[src/rtl/clock_pkg.sv]
// Shared types and field arithmetic for the manual time-setting controller.
package clock_pkg;

    typedef enum logic [2:0] {RUN, SET_HR, SET_MIN, SET_SEC, COMMIT} state_t;
    typedef enum logic [1:0] {F_HR, F_MIN, F_SEC} field_t;

    localparam int HR_W = 5;
    localparam int MS_W = 6;
    localparam logic [HR_W-1:0] HOURS_MAX  = 5'd23;
    localparam logic [MS_W-1:0] MINSEC_MAX = 6'd59;

    function automatic field_t field_of(input state_t s);
        case (s)
            SET_MIN: return F_MIN;
            SET_SEC: return F_SEC;
            default: return F_HR;
        endcase
    endfunction

    function automatic state_t next_field_state(input state_t s);
        case (s)
            SET_HR:  return SET_MIN;
            SET_MIN: return SET_SEC;
            default: return SET_HR;
        endcase
    endfunction

    // inc and dec together cancel out
    function automatic logic [HR_W-1:0] step_hr(input logic [HR_W-1:0] v, input logic up, input logic dn);
        if (up == dn) return v;
        if (up) return (v == HOURS_MAX) ? '0 : v + HR_W'(1);
        return (v == '0) ? HOURS_MAX : v - HR_W'(1);
    endfunction

    function automatic logic [MS_W-1:0] step_ms(input logic [MS_W-1:0] v, input logic up, input logic dn);
        if (up == dn) return v;
        if (up) return (v == MINSEC_MAX) ? '0 : v + MS_W'(1);
        return (v == '0) ? MINSEC_MAX : v - MS_W'(1);
    endfunction

endpackage

[src/rtl/button_conditioner.sv]
// 2-FF synchronizer, stability debounce and edge pulses for one raw input.
// Auto-repeat of held presses exists only when CLKSET_AUTO_REPEAT_EN is defined.
module button_conditioner #(
    parameter int unsigned DEBOUNCE_CYC     = 1_000_000,
    parameter int unsigned REPEAT_DELAY_CYC = 25_000_000,
    parameter int unsigned REPEAT_RATE_CYC  = 5_000_000,
    parameter bit          REPEAT_EN        = 1'b0
) (
    input  logic clk,
    input  logic reset_n,
    input  logic raw,
    output logic press,
    output logic fall
);

`ifdef CLKSET_AUTO_REPEAT_EN
    localparam bit AUTO_RPT = 1'b1;
`else
    localparam bit AUTO_RPT = 1'b0;
`endif

    logic        sync1, sync2;
    logic        db, db_q;
    logic [31:0] db_cnt;
    logic [31:0] rpt_cnt;
    logic        rise, rpt_fire;

    // NOTE: every register here uses <= so all flops sample the same pre-edge values.
    always_ff @(posedge clk or negedge reset_n) begin
        if (!reset_n) begin
            sync1  <= 1'b0;
            sync2  <= 1'b0;
            db     <= 1'b0;
            db_q   <= 1'b0;
            db_cnt <= '0;
        end else begin
            sync1 <= raw;
            sync2 <= sync1;
            db_q  <= db;
            if (sync2 != db) begin
                if (db_cnt == DEBOUNCE_CYC - 1) begin
                    db     <= sync2;
                    db_cnt <= '0;
                end else begin
                    db_cnt <= db_cnt + 32'd1;
                end
            end else begin
                db_cnt <= '0;
            end
        end
    end

    assign rise = db & ~db_q;
    assign fall = ~db & db_q;

    // rpt_cnt holds the number of cycles since the press; reloads keep later repeats on the rate grid
    assign rpt_fire = AUTO_RPT && REPEAT_EN && db && db_q && (rpt_cnt == REPEAT_DELAY_CYC);

    always_ff @(posedge clk or negedge reset_n) begin
        if (!reset_n) begin
            rpt_cnt <= '0;
        end else if (rise) begin
            rpt_cnt <= 32'd1;
        end else if (rpt_fire) begin
            rpt_cnt <= REPEAT_DELAY_CYC - REPEAT_RATE_CYC + 1;
        end else if (db) begin
            rpt_cnt <= rpt_cnt + 32'd1;
        end
    end

    assign press = rise | rpt_fire;

endmodule

[src/rtl/clock_set_controller.sv]
// Manual time-set sequencer: edits a shadow copy of the time and commits it with a load pulse.
// Optional auto-repeat on inc/dec: define CLKSET_AUTO_REPEAT_EN.
module clock_set_controller
    import clock_pkg::*;
#(
    parameter int unsigned DEBOUNCE_CYC     = 1_000_000,
    parameter int unsigned TIMEOUT_CYC      = 1_500_000_000,
    parameter int unsigned BLINK_HALF_CYC   = 12_500_000,
    parameter int unsigned REPEAT_DELAY_CYC = 25_000_000,
    parameter int unsigned REPEAT_RATE_CYC  = 5_000_000
) (
    input  logic            clk,
    input  logic            reset_n,
    input  logic            sw_set,
    input  logic            btn_mode,
    input  logic            btn_inc,
    input  logic            btn_dec,
    input  logic [HR_W-1:0] cur_hours,
    input  logic [MS_W-1:0] cur_minutes,
    input  logic [MS_W-1:0] cur_seconds,
    output logic            run_en,
    output logic            load,
    output logic [HR_W-1:0] load_hours,
    output logic [MS_W-1:0] load_minutes,
    output logic [MS_W-1:0] load_seconds,
    output logic [2:0]      blink_mask,
    output logic            set_active
);

    state_t          state, state_nx;
    field_t          field;
    logic [HR_W-1:0] sh_hr, sh_hr_nx;
    logic [MS_W-1:0] sh_min, sh_min_nx, sh_sec, sh_sec_nx;
    logic [31:0]     idle_cnt, blink_cnt;
    logic            blink_on;
    logic            mode_p, inc_p, dec_p, set_req, set_done;
    logic [2:0]      btn_fall_unused;
    logic            in_set, any_press, timeout;

    button_conditioner #(.DEBOUNCE_CYC(DEBOUNCE_CYC), .REPEAT_DELAY_CYC(REPEAT_DELAY_CYC),
                         .REPEAT_RATE_CYC(REPEAT_RATE_CYC), .REPEAT_EN(1'b0))
        u_mode (.clk(clk), .reset_n(reset_n), .raw(btn_mode), .press(mode_p), .fall(btn_fall_unused[0]));
    button_conditioner #(.DEBOUNCE_CYC(DEBOUNCE_CYC), .REPEAT_DELAY_CYC(REPEAT_DELAY_CYC),
                         .REPEAT_RATE_CYC(REPEAT_RATE_CYC), .REPEAT_EN(1'b1))
        u_inc (.clk(clk), .reset_n(reset_n), .raw(btn_inc), .press(inc_p), .fall(btn_fall_unused[1]));
    button_conditioner #(.DEBOUNCE_CYC(DEBOUNCE_CYC), .REPEAT_DELAY_CYC(REPEAT_DELAY_CYC),
                         .REPEAT_RATE_CYC(REPEAT_RATE_CYC), .REPEAT_EN(1'b1))
        u_dec (.clk(clk), .reset_n(reset_n), .raw(btn_dec), .press(dec_p), .fall(btn_fall_unused[2]));
    button_conditioner #(.DEBOUNCE_CYC(DEBOUNCE_CYC), .REPEAT_DELAY_CYC(REPEAT_DELAY_CYC),
                         .REPEAT_RATE_CYC(REPEAT_RATE_CYC), .REPEAT_EN(1'b0))
        u_set (.clk(clk), .reset_n(reset_n), .raw(sw_set), .press(set_req), .fall(set_done));

    assign in_set    = state inside {SET_HR, SET_MIN, SET_SEC};
    assign field     = field_of(state);
    assign any_press = mode_p | inc_p | dec_p;
    assign timeout   = in_set && !any_press && (idle_cnt == TIMEOUT_CYC - 1);

    // NOTE: every output of this block gets a default first, so no path can infer a latch.
    always_comb begin
        state_nx  = state;
        sh_hr_nx  = sh_hr;
        sh_min_nx = sh_min;
        sh_sec_nx = sh_sec;
        case (state)
            RUN: begin
                if (set_req) begin
                    state_nx  = SET_HR;
                    sh_hr_nx  = cur_hours;
                    sh_min_nx = cur_minutes;
                    sh_sec_nx = cur_seconds;
                end
            end
            SET_HR, SET_MIN, SET_SEC: begin
                // arithmetic uses the field selected before any mode advance
                case (field)
                    F_HR:    sh_hr_nx  = step_hr(sh_hr, inc_p, dec_p);
                    F_MIN:   sh_min_nx = step_ms(sh_min, inc_p, dec_p);
                    default: sh_sec_nx = step_ms(sh_sec, inc_p, dec_p);
                endcase
                if (set_done)     state_nx = COMMIT;
                else if (mode_p)  state_nx = next_field_state(state);
                else if (timeout) state_nx = RUN;
            end
            default: state_nx = RUN;
        endcase
    end

    // NOTE: the shadow is reset as well, so load_* never show X before the first SET entry.
    always_ff @(posedge clk or negedge reset_n) begin
        if (!reset_n) begin
            state  <= RUN;
            sh_hr  <= '0;
            sh_min <= '0;
            sh_sec <= '0;
        end else begin
            state  <= state_nx;
            sh_hr  <= sh_hr_nx;
            sh_min <= sh_min_nx;
            sh_sec <= sh_sec_nx;
        end
    end

    // blink phase restarts on every state change, i.e. SET entry and each field advance
    always_ff @(posedge clk or negedge reset_n) begin
        if (!reset_n) begin
            idle_cnt  <= '0;
            blink_cnt <= '0;
            blink_on  <= 1'b0;
        end else begin
            idle_cnt <= (in_set && !any_press) ? idle_cnt + 32'd1 : '0;
            if (!in_set || state_nx != state) begin
                blink_cnt <= '0;
                blink_on  <= 1'b0;
            end else if (blink_cnt == BLINK_HALF_CYC - 1) begin
                blink_cnt <= '0;
                blink_on  <= ~blink_on;
            end else begin
                blink_cnt <= blink_cnt + 32'd1;
            end
        end
    end

    always_comb begin
        blink_mask = 3'b000;
        if (in_set && blink_on) begin
            case (field)
                F_HR:    blink_mask = 3'b100;
                F_MIN:   blink_mask = 3'b010;
                default: blink_mask = 3'b001;
            endcase
        end
    end

    assign run_en       = (state == RUN);
    assign load         = (state == COMMIT);
    assign set_active   = in_set;
    assign load_hours   = sh_hr;
    assign load_minutes = sh_min;
    assign load_seconds = sh_sec;

endmodule

[config.mk]
export PLATFORM = asap7
export DESIGN_NAME = clock_set_controller
export DESIGN_NICKNAME = d
export VERILOG_FILES = /design/src/rtl/clock_pkg.sv /design/src/rtl/button_conditioner.sv /design/src/rtl/clock_set_controller.sv
export SDC_FILE = /design/constraint.sdc
export NUM_CORES = 1
export LEC_CHECK = 0
export BUFFER_PORTS_ARGS = -buffer_cell BUFx2_ASAP7_75t_R
export CORE_ASPECT_RATIO = 0.5
export CORE_UTILIZATION = 45
export CORNER = WC
export CTS_BUF_LIST = BUFx4_ASAP7_75t_R
export DETAILED_ROUTE_END_ITERATION = 16
export SYNTH_ARGS = -nofsm -noshare
export SYNTH_HDL_FRONTEND = slang
export SYNTH_SLANG_ARGS = --single-unit
[constraint.sdc]
# times in ps, capacitances in fF
create_clock -name clk -period 1350 [get_ports clk]
set_input_delay 270 -clock clk [delete_from_list [all_inputs] [get_ports clk]]
set_output_delay 270 -clock clk [all_outputs]
set_load 1 [all_outputs]
==> flow_summary_export.csv, run 1 <==
group,metric,value,unit
min_path,min-delay-start,"u_set.sync1$_DFF_PN0_",
power_and_ir_drop,powerDensity,1100,nW/um^2
setup_path,cp-startpoint,"state[1]$_DFF_PN0_",
sta,fin_crit,791,ps
setup_path,worstRegToRegCells,7,
synth,synthFlopType,"DFFASRHQNx1",
synth,yosysTopAreaCell,"DFFASRHQNx1",
sta,setup_viol_count_final,0,
synth,avgSynthCellArea,0.149,um^2
sta,tns,0,ps
finish,fin_area,204,um^2
finish,nets,1513,
sta,timing.fmax,1260,MHz
grt,grt_pass1_vias,11800,
floorplan,dieArea,503,um^2
floorplan,ios,46,
status,status,"finished clean",
sta,slew_headroom,17.5,%
grt,overflow,0,
finish,nFillCells,2128,
setup_path,cp-end-kind,"primary output",
finish,drive_above_1_share,21.4,%
clock_network,hold_buffers,0,
clock_network,cts.reportedPaths.clkPinSlew,27,ps
clock_network,root_buffer,"BUFx4",
min_path,hold_depth,1,
synth,ys_ff_latch,229,
clock_network,h-tree-depth,2,
synth,netlist_area,186,um^2
clock_network,cts_setup_buffers,0,
synth,netlist_top_cells_count,"229 x DFFASRHQNx1, 127 x AND3x1, 106 x OR3x1",
clock_network,cts_tree,"done",
job,max_cap_viol_count,0,
sta,rsz0062_at_grt,"no",
synth,yosysSeqAreaShare,46.8,%
sta,period_share,58.6,%
grt,grt_start_max_net_pins,83,
floorplan,core_area,403,um^2
sta,fin_worst_skew,11.8,ps
setup_path,timing.rr.end,"idle_cnt[12]$_DFF_PN0_",
min_path,whs_endpoint,"u_set.sync2$_DFF_PN0_",
route,vias_per_cell,7.81,
route,post-route-drc-count,0,
synth,synth_most_common_cell,"DFFASRHQNx1",
power_and_ir_drop,p_leak,2050,nW
power_and_ir_drop,power,0.223,mW
setup_path,reg2reg_slack,716,ps
route,ant_nets,0,
synth,synth.distinct_cells,41,
setup_path,worstSetupPathType,"reg2out",
synth,syn_inst,1249,
route,drtIter0Drc,303,
synth,async_flop_share,100,%
finish,antenna_cells,0,
sta,hold_viol_final,0,
finish,final_util,50.6,%
route,wirelength,3530,um
setup_path,reg2reg_from,"state[1]$_DFF_PN0_",
grt,grt_use_total,8.49,%
place,placed_cells,1580,
finish,area_growth,9.75,%
setup_path,start_kind,"flop",
synth,synth_top_area_share,46.8,%
setup_path,crit_required,1080,ps
clock_network,post_cts_resized,0,
floorplan,dieHeight,16.4,um
place,postPlaceCellArea,197,um^2
sta,tightest_slew,264,ps
route,wl_m3,1720,um
route,wl_m2,1440,um
place,io_buffers,45,
place,globalplace.congestion,0.562,
synth,yosysWarnings,1,
floorplan,die_x,30.7,um
route,drt_first_pass_iters,4,
clock_network,cts_buffers,39,
grt,grt_pass1_wl,5740,um
route,wire_per_inst,2.14,um
clock_network,cts.sinks,229,
clock_network,insertion_delay,140,ps
route,route.m4.wl,266,um
route,vias,12900,
synth,synth_area_leaders,"DFFASRHQNx1 47%, AND3x1 6.0%, OR3x1 5.0%",
finish,finalNonFillerCells,1647,
clock_network,cts.path.max_buffers,3,
sta,slew_viol_final,0,
floorplan,start_util,46.1,%
setup_path,arrival,521,ps
floorplan,num_rows,52,
setup_path,cp_max_fo,13,
min_path,holdCritPathClass,"reg2reg",
place,dp_hpwl,2400,um
power_and_ir_drop,ir_drop,0.390,mV
## critical path: stages, from the launching register on
cell and delay, ps:
DFFASRHQNx1 155, INVx1 79, NAND2x1 44, OR3x1 54, INVx1 21, BUFx2 32
## registers in the layout (all words and copies together) (netlist names), 3 cells and up
| register | cells |
|---|---|
| blink_cnt | 32 |
| idle_cnt | 32 |
| u_dec.db_cnt | 32 |
| u_inc.db_cnt | 32 |
| u_mode.db_cnt | 32 |
| u_set.db_cnt | 32 |
| load_minutes | 6 |
| load_seconds | 6 |
| load_hours | 5 |
| state | 3 |
## stage by stage
| step | hold slack, ps | setup WS (ps) |
|---|---|---|
| global route | 66.8 | 535 |
| floorplan | 67.2 | 779 |
| finish | 64.2 | 559 |
| global placement | 68.8 | 717 |
| CTS | 63.9 | 559 |
| detailed placement | 69.1 | 711 |
## where the power goes
group	switching [mW]	internal [mW]
clock network	0.0580	0.0593
logic	0.00928	0.00288
registers	0.00114	0.0909
## cell type report
cell class / instances / area (um^2) / share of cell area [%]
multi-input combinational: 858 / 89.3 / 43.8
sequential: 229 / 86.8 / 42.6
tie: 229 / 10.0 / 4.92
clock buffer: 56 / 5.72 / 2.81
tap: 131 / 3.82 / 1.87
timing repair buffer: 50 / 3.81 / 1.87
inverter: 83 / 3.63 / 1.78
clock inverter: 11 / 0.671 / 0.329
## worst max-delay path by stage
| stage | to | slack [ps] | depth (start not counted) |
|---|---|---|---|
| 2_1_floorplan | blink_mask[0] | 779 | 5 |
| 3_3_place_gp | blink_mask[0] | 717 | 5 |
| 3_5_place_dp | blink_mask[0] | 711 | 5 |
| 4_1_cts | blink_mask[0] | 559 | 5 |
| 5_1_grt | blink_mask[0] | 535 | 5 |
| 6_report | blink_mask[0] | 559 | 5 |
## routing by layer
metal  vias to the layer above  part of all wire [%]  track usage, %
M1                        4737                     -               -
M2                        7467                    41            20.6
M3                         565                    49            16.8
M4                         101                   7.5            2.34
M5                           0                   2.8            1.87
M6                           0                     0               0
M7                           -                     0               0
## cell families after synthesis
family          count (synthesis)  synth area share [%]
compound gates                221                  14.4
other cells                     1                0.0236
simple gates                  590                  29.7
buf+inv                       161                  5.12
flops                         229                  46.8
xor+xnor                       47                  4.06
## placed cells by master (no fill, tap or decap), types with 38 or more instances in the layout
master,n
INVx1,83
OR3x1,106
AND4x1,43
NAND2x1,96
OAI21x1,73
OR2x2,50
DFFASRHQNx1,229
TIEHIx1,229
BUFx4,56
OA211x2,38
AND3x1,127
BUFx2,47
OR4x1,56
Power figures use the tool's default switching activity.
==> inputs of run 2 (changes only) <==
Settings changed: ABC_AREA from default to 1, PLACE_DENSITY from default to 0.65.
Clock period 1350 ps to 670 ps, I/O delays scaled along.
==> run 2 against run 1 <==
Net effect:
- synthesized cell count is 15% higher
- combinational power is 100% higher
- hold slack worse by 47 ps
- first-iteration DRC count is 11% higher
- register-to-register slack worse by 670 ps
- synthesized area is 4.4% higher
- clock-buffer cell count is 3 lower
- die area is 4.0% higher
- critical path depth is 2 lower
- cell count is 15% higher
- via count is 0.58% lower
- flip-flop and latch count stayed put
- critical path type unchanged
- critical endpoint is now set_active
- largest power group unchanged
- highest routed layer unchanged
==> flow_summary_export.csv, run 2 <==
group,metric,value,unit
setup_path,crit_required,536,ps
sta,period_share,94.2,%
sta,tightest_slew,181,ps
synth,synth.distinct_cells,37,
clock_network,cts.reportedPaths.clkPinSlew,30,ps
finish,area_growth,11.8,%
sta,fin_crit,631,ps
power_and_ir_drop,p_leak,2170,nW
synth,synth_most_common_cell,"DFFASRHQNx1",
synth,synth_top_area_share,44.8,%
route,post-route-drc-count,0,
synth,netlist_top_cells_count,"229 x DFFASRHQNx1, 211 x INVx1, 174 x NAND2x1",
grt,grt_pass1_wl,5540,um
route,wirelength,3330,um
finish,nets,1765,
finish,antenna_cells,0,
floorplan,ios,46,
synth,async_flop_share,100,%
sta,fin_worst_skew,13.2,ps
synth,yosysWarnings,1,
setup_path,cp_max_fo,26,
sta,rsz0062_at_grt,"no",
setup_path,cp-end-kind,"primary output",
status,status,"finished clean",
place,globalplace.congestion,0.554,
sta,tns,0,ps
sta,timing.fmax,1580,MHz
route,drtIter0Drc,336,
floorplan,dieHeight,16.7,um
power_and_ir_drop,power,0.437,mW
synth,yosysSeqAreaShare,44.8,%
synth,netlist_area,194,um^2
setup_path,start_kind,"flop",
route,drt_first_pass_iters,3,
sta,hold_viol_final,0,
finish,final_cell_mix,"229 x DFFASRHQNx1, 229 x TIEHIx1, 211 x INVx1",
setup_path,arrival,497,ps
grt,grt_start_max_net_pins,72,
clock_network,cts.sinks,229,
min_path,holdCritPathClass,"in2reg",
clock_network,cts_setup_buffers,0,
clock_network,cts.path.max_buffers,3,
sta,setup_viol_count_final,0,
setup_path,worstSetupPathType,"reg2out",
route,ant_nets,0,
clock_network,insertion_delay,142,ps
route,wire_per_inst,1.75,um
route,vias,12800,
synth,syn_inst,1434,
sta,setup_ws,39.0,ps
synth,synth_area_leaders,"DFFASRHQNx1 45%, NAND2x1 7.9%, NOR2x1 7.6%",
synth,ys_ff_latch,229,
power_and_ir_drop,powerDensity,2010,nW/um^2
grt,grt_use_total,7.78,%
synth,synthFlopType,"DFFASRHQNx1",
clock_network,cts_tree,"done",
finish,fin_area,217,um^2
job,max_cap_viol_count,0,
grt,overflow,0,
finish,finalNonFillerCells,1900,
floorplan,dieArea,523,um^2
synth,avgSynthCellArea,0.135,um^2
clock_network,root_buffer,"BUFx4",
floorplan,die_x,31.4,um
route,vias_per_cell,6.73,
synth,yosysTopAreaCell,"DFFASRHQNx1",
finish,nFillCells,2315,
clock_network,h-tree-depth,2,
sta,slew_headroom,43.3,%
finish,final_util,50.7,%
floorplan,core_area,428,um^2
power_and_ir_drop,ir_drop,0.733,mV
place,postPlaceCellArea,210,um^2
sta,hold_slack,17.0,ps
sta,slew_viol_final,0,
grt,grt_pass1_vias,11800,
floorplan,num_rows,54,
place,pre_cts_ws,68.0,ps
floorplan,start_util,45.3,%
place,placed_cells,1834,
place,io_buffers,45,
place,dp_hpwl,2360,um
clock_network,cts_buffers,38,
finish,drive_above_1_share,17.6,%
[run 2: cell types whose count changed after synthesis, moves of 18 or more]
| cell | before | now |
|---|---|---|
| AND2x2 | 34 | 69 |
| OR3x1 | 106 | 42 |
| BUFx2 | 69 | 17 |
| INVx1 | 83 | 211 |
| NAND2x1 | 96 | 174 |
| AND3x1 | 127 | 145 |
| OA211x2 | 38 | 8 |
| AO21x1 | 25 | 71 |
| OR2x2 | 50 | 6 |
| OAI21x1 | 73 | 43 |
| OR5x1 | 28 | 0 |
| NOR2x1 | 26 | 169 |
| OR4x1 | 56 | 15 |
[run 2: layout make-up]
cell class / instances / area [um^2] / share of cell area (%)
clock buffer: 53 / 5.41 / 2.50
multi-input combinational: 963 / 95.4 / 44.0
tap: 136 / 3.97 / 1.83
tie: 229 / 10.0 / 4.62
timing repair buffer: 61 / 4.71 / 2.17
inverter: 220 / 9.81 / 4.53
clock inverter: 9 / 0.539 / 0.249
sequential: 229 / 86.8 / 40.1
[run 2: cells by family after synthesis]
group                     count (synthesis)  synth area share (%)
and+or+nand+nor                         702                  33.6
buffers and inverters                   241                  5.98
DFF                                     229                  44.8
other                                     1                0.0226
xor gates and xnor gates                 44                  3.64
AOI/OAI and AO/OA                       217                  12.0
[run 2: where the power goes]
group	total (mW)	switching, mW	internal, mW
combinational	0.0277	0.0200	0.00599
clock	0.226	0.113	0.113
sequential	0.183	0.00145	0.181
total	0.437	0.135	0.300
[run 2: path summary, 6_finish.rpt]
kind	from	end	slack, ps	cells after the start
max	state[1]$_DFF_PN0_	set_active	39	3
min in group asynchronous	reset_n	idle_cnt[5]$_DFF_PN0_	27	2
max reg2reg	state[2]$_DFF_PN0_	blink_cnt[2]$_DFF_PN0_	46	11
min	btn_inc	u_inc.sync1$_DFF_PN0_	17	2
min reg2reg	u_inc.sync1$_DFF_PN0_	u_inc.sync2$_DFF_PN0_	68	1
max in group asynchronous	reset_n	u_mode.db_cnt[30]$_DFF_PN0_	444	3
[run 2: what timing repair did]
action / 4_1_cts / 5_1_grt
hold buffers: 4 / 1
endpoints found under the hold margin: 4 / 5
gates resized for setup: 1 / 0
endpoints found under the setup margin: 1 / 0
[run 2: per-layer routing]
layer | track usage (%) | wire length, um | vias to the layer above
M7 | 0 | 0 | -
M6 | 0 | 0 | 0
M5 | 1.88 | 104 | 0
M4 | 1.71 | 215 | 111
M3 | 15.4 | 1620 | 435
M2 | 19.1 | 1390 | 7195
M1 | - | - | 5054
[run 2: critical path, cell delays in order (launching register included)]
cell         delay [ps]
DFFASRHQNx1         125
AO21x2               89
INVx3                78
BUFx2                54
==> inputs of run 3 (changes only) <==
Settings changed: GPL_TIMING_DRIVEN from default to 0, SYNTH_HIERARCHICAL from default to 1, SYNTH_MINIMUM_KEEP_SIZE from default to 0.
==> run 3 against run 2 <==
Net effect:
- critical path depth increased by 2
- sequential share of layout area decreased by 4.7 points
- flip-flop and latch count did not move
- setup slack worse by 2.0 ps
- sequential power about the same
- clock skew down 1.6 ps
- die area grew 12%
- combinational power up 17%
- critical path type unchanged
==> flow_summary_export.csv, run 3 <==
group,metric,value,unit
power_and_ir_drop,ir_drop,0.715,mV
finish,area_growth,11.5,%
setup_path,reg2reg_from,"u_mode/db$_DFFE_PN0P_",
sta,fin_crit,633,ps
place,globalplace.congestion,0.553,
min_path,holdCritPathClass,"in2reg",
finish,nets,1999,
sta,hold_viol_final,0,
finish,final_cell_mix,"286 x NOR2x1, 253 x NAND2x1, 229 x DFFASRHQNx1, 229 x TIEHIx1, 208 x INVx1",
route,dr.max_layer_used,"M5",
sta,tightest_slew,167,ps
clock_network,root_buffer,"BUFx4",
setup_path,cp_max_fo,10,
grt,grt_pass1_vias,13200,
place,dp_hpwl,2860,um
route,post-route-drc-count,0,
route,drt_first_pass_iters,4,
job,max_cap_viol_count,0,
setup_path,cp-end-kind,"primary output",
clock_network,cts_buffers,40,
setup_path,endpoint,"set_active",
setup_path,reg2reg_slack,63,ps
sta,fin_worst_skew,11.6,ps
sta,period_share,94.5,%
floorplan,num_rows,57,
floorplan,dieHeight,17.6,um
sta,rsz0062_at_grt,"no",
sta,slew_viol_final,0,
status,status,"finished clean",
floorplan,core_area,480,um^2
setup_path,worstSetupPathType,"reg2out",
grt,overflow,0,
sta,setup_viol_count_final,0,
clock_network,insertion_delay,141,ps
floorplan,die_x,33.3,um
route,ant_nets,0,
clock_network,cts.sinks,229,
route,wl_m2,1690,um
floorplan,start_util,45.9,%
sta,tns,0,ps
clock_network,h-tree-depth,2,
finish,antenna_cells,0,
setup_path,start_kind,"flop",
route,wl_m3,1810,um
route,route.m4.wl,243,um
synth,avgSynthCellArea,0.133,um^2
grt,grt_use_total,8.13,%
route,vias,14300,
finish,multi_input_area,121,um^2
sta,hold_slack,20.8,ps
clock_network,cts.path.max_buffers,3,
power_and_ir_drop,powerDensity,1840,nW/um^2
synth,netlist_area,220,um^2
finish,regArea,86.8,um^2
synth,yosysWarnings,36,
setup_path,crit_required,536,ps
finish,drive_above_1_share,19.9,%
floorplan,ios,46,
clock_network,cts_tree,"done",
sta,slew_headroom,47.8,%
synth,syn_inst,1655,
grt,grt_start_max_net_pins,68,
route,vias_per_cell,6.67,
finish,final_util,51.1,%
finish,layout_commonest_cell,"NOR2x1",
route,drtIter0Drc,317,
grt,grt_pass1_wl,6350,um
floorplan,dieArea,587,um^2
place,io_buffers,45,
setup_path,arrival,499,ps
setup_path,cp-startpoint,"state[1]$_DFF_PN0_",
sta,timing.fmax,1580,MHz
setup_path,timing.rr.end,"blink_cnt[13]$_DFF_PN0_",
finish,nFillCells,2678,
min_path,hold_depth,2,
route,wirelength,3840,um
power_and_ir_drop,p_leak,2460,nW
clock_network,cts.reportedPaths.clkPinSlew,27,ps
setup_path,worstRegToRegCells,13,
route,wire_per_inst,1.79,um
-- run 3: repair_timing --
item / CTS / global route
hold buffers: 4 / 1
endpoints found under the setup margin: 1 / 1
setup buffers: 0 / 2
hold endpoints to repair: 4 / 6
gates resized for setup: 1 / 0
-- run 3: worst max-delay path, cell delays in order (launching register included) --
cell and delay, ps:
DFFASRHQNx1 118, NAND2x2 41, NAND2x2 30, INVx1 57, BUFx3 68, BUFx2 42
-- run 3: layout make-up --
type	count	share of cell area [%]
Clock buffer	57	2.37
Buffer	24	0.997
Inverter	217	3.99
Clock inverter	6	0.148
Tap cell	143	1.70
Timing Repair Buffer	55	2.12
Tie cell	229	4.08
Multi-Input combinational cell	1180	49.3
Sequential cell	229	35.3
-- run 3: worst min-delay path by stage --
stage	from	endpoint	slack (ps)
floorplan	u_dec/sync1$_DFF_PN0_	u_dec/sync2$_DFF_PN0_	67
global placement	u_inc/sync1$_DFF_PN0_	u_inc/sync2$_DFF_PN0_	68
detailed placement	u_inc/sync1$_DFF_PN0_	u_inc/sync2$_DFF_PN0_	68
CTS	reset_n	u_set/db_cnt[8]$_DFF_PN0_	3
global route	btn_dec	u_dec/sync1$_DFF_PN0_	0.9
finish	sw_set	u_set/sync1$_DFF_PN0_	21
-- run 3: metrics by stage --
step                      power, mW  worst slack [ps]  instances  cell area, um^2
after floorplan               0.209               135       1879              230
after global placement        0.219              -247       2067              238
after detailed placement      0.221              72.8       2070              239
after CTS                     0.457              5.21       2137              245
after global routing          0.473             0.695       2140              246
final                         0.451              37.0       2140              246
-- run 3: per-layer routing --
| metal | up-vias | GRT usage (%) |
|---|---|---|
| M1 | 5639 | - |
| M2 | 8060 | 20.6 |
| M3 | 473 | 15.7 |
| M4 | 100 | 1.80 |
| M5 | 0 | 1.70 |
| M6 | 0 | 0 |
| M7 | - | 0 |
-- run 3: power breakdown --
| part | total, mW | internal, mW | switching (mW) |
|---|---|---|---|
| Sequential | 0.184 | 0.182 | 0.00177 |
| Combinational | 0.0323 | 0.00823 | 0.0221 |
| Clock | 0.235 | 0.120 | 0.115 |
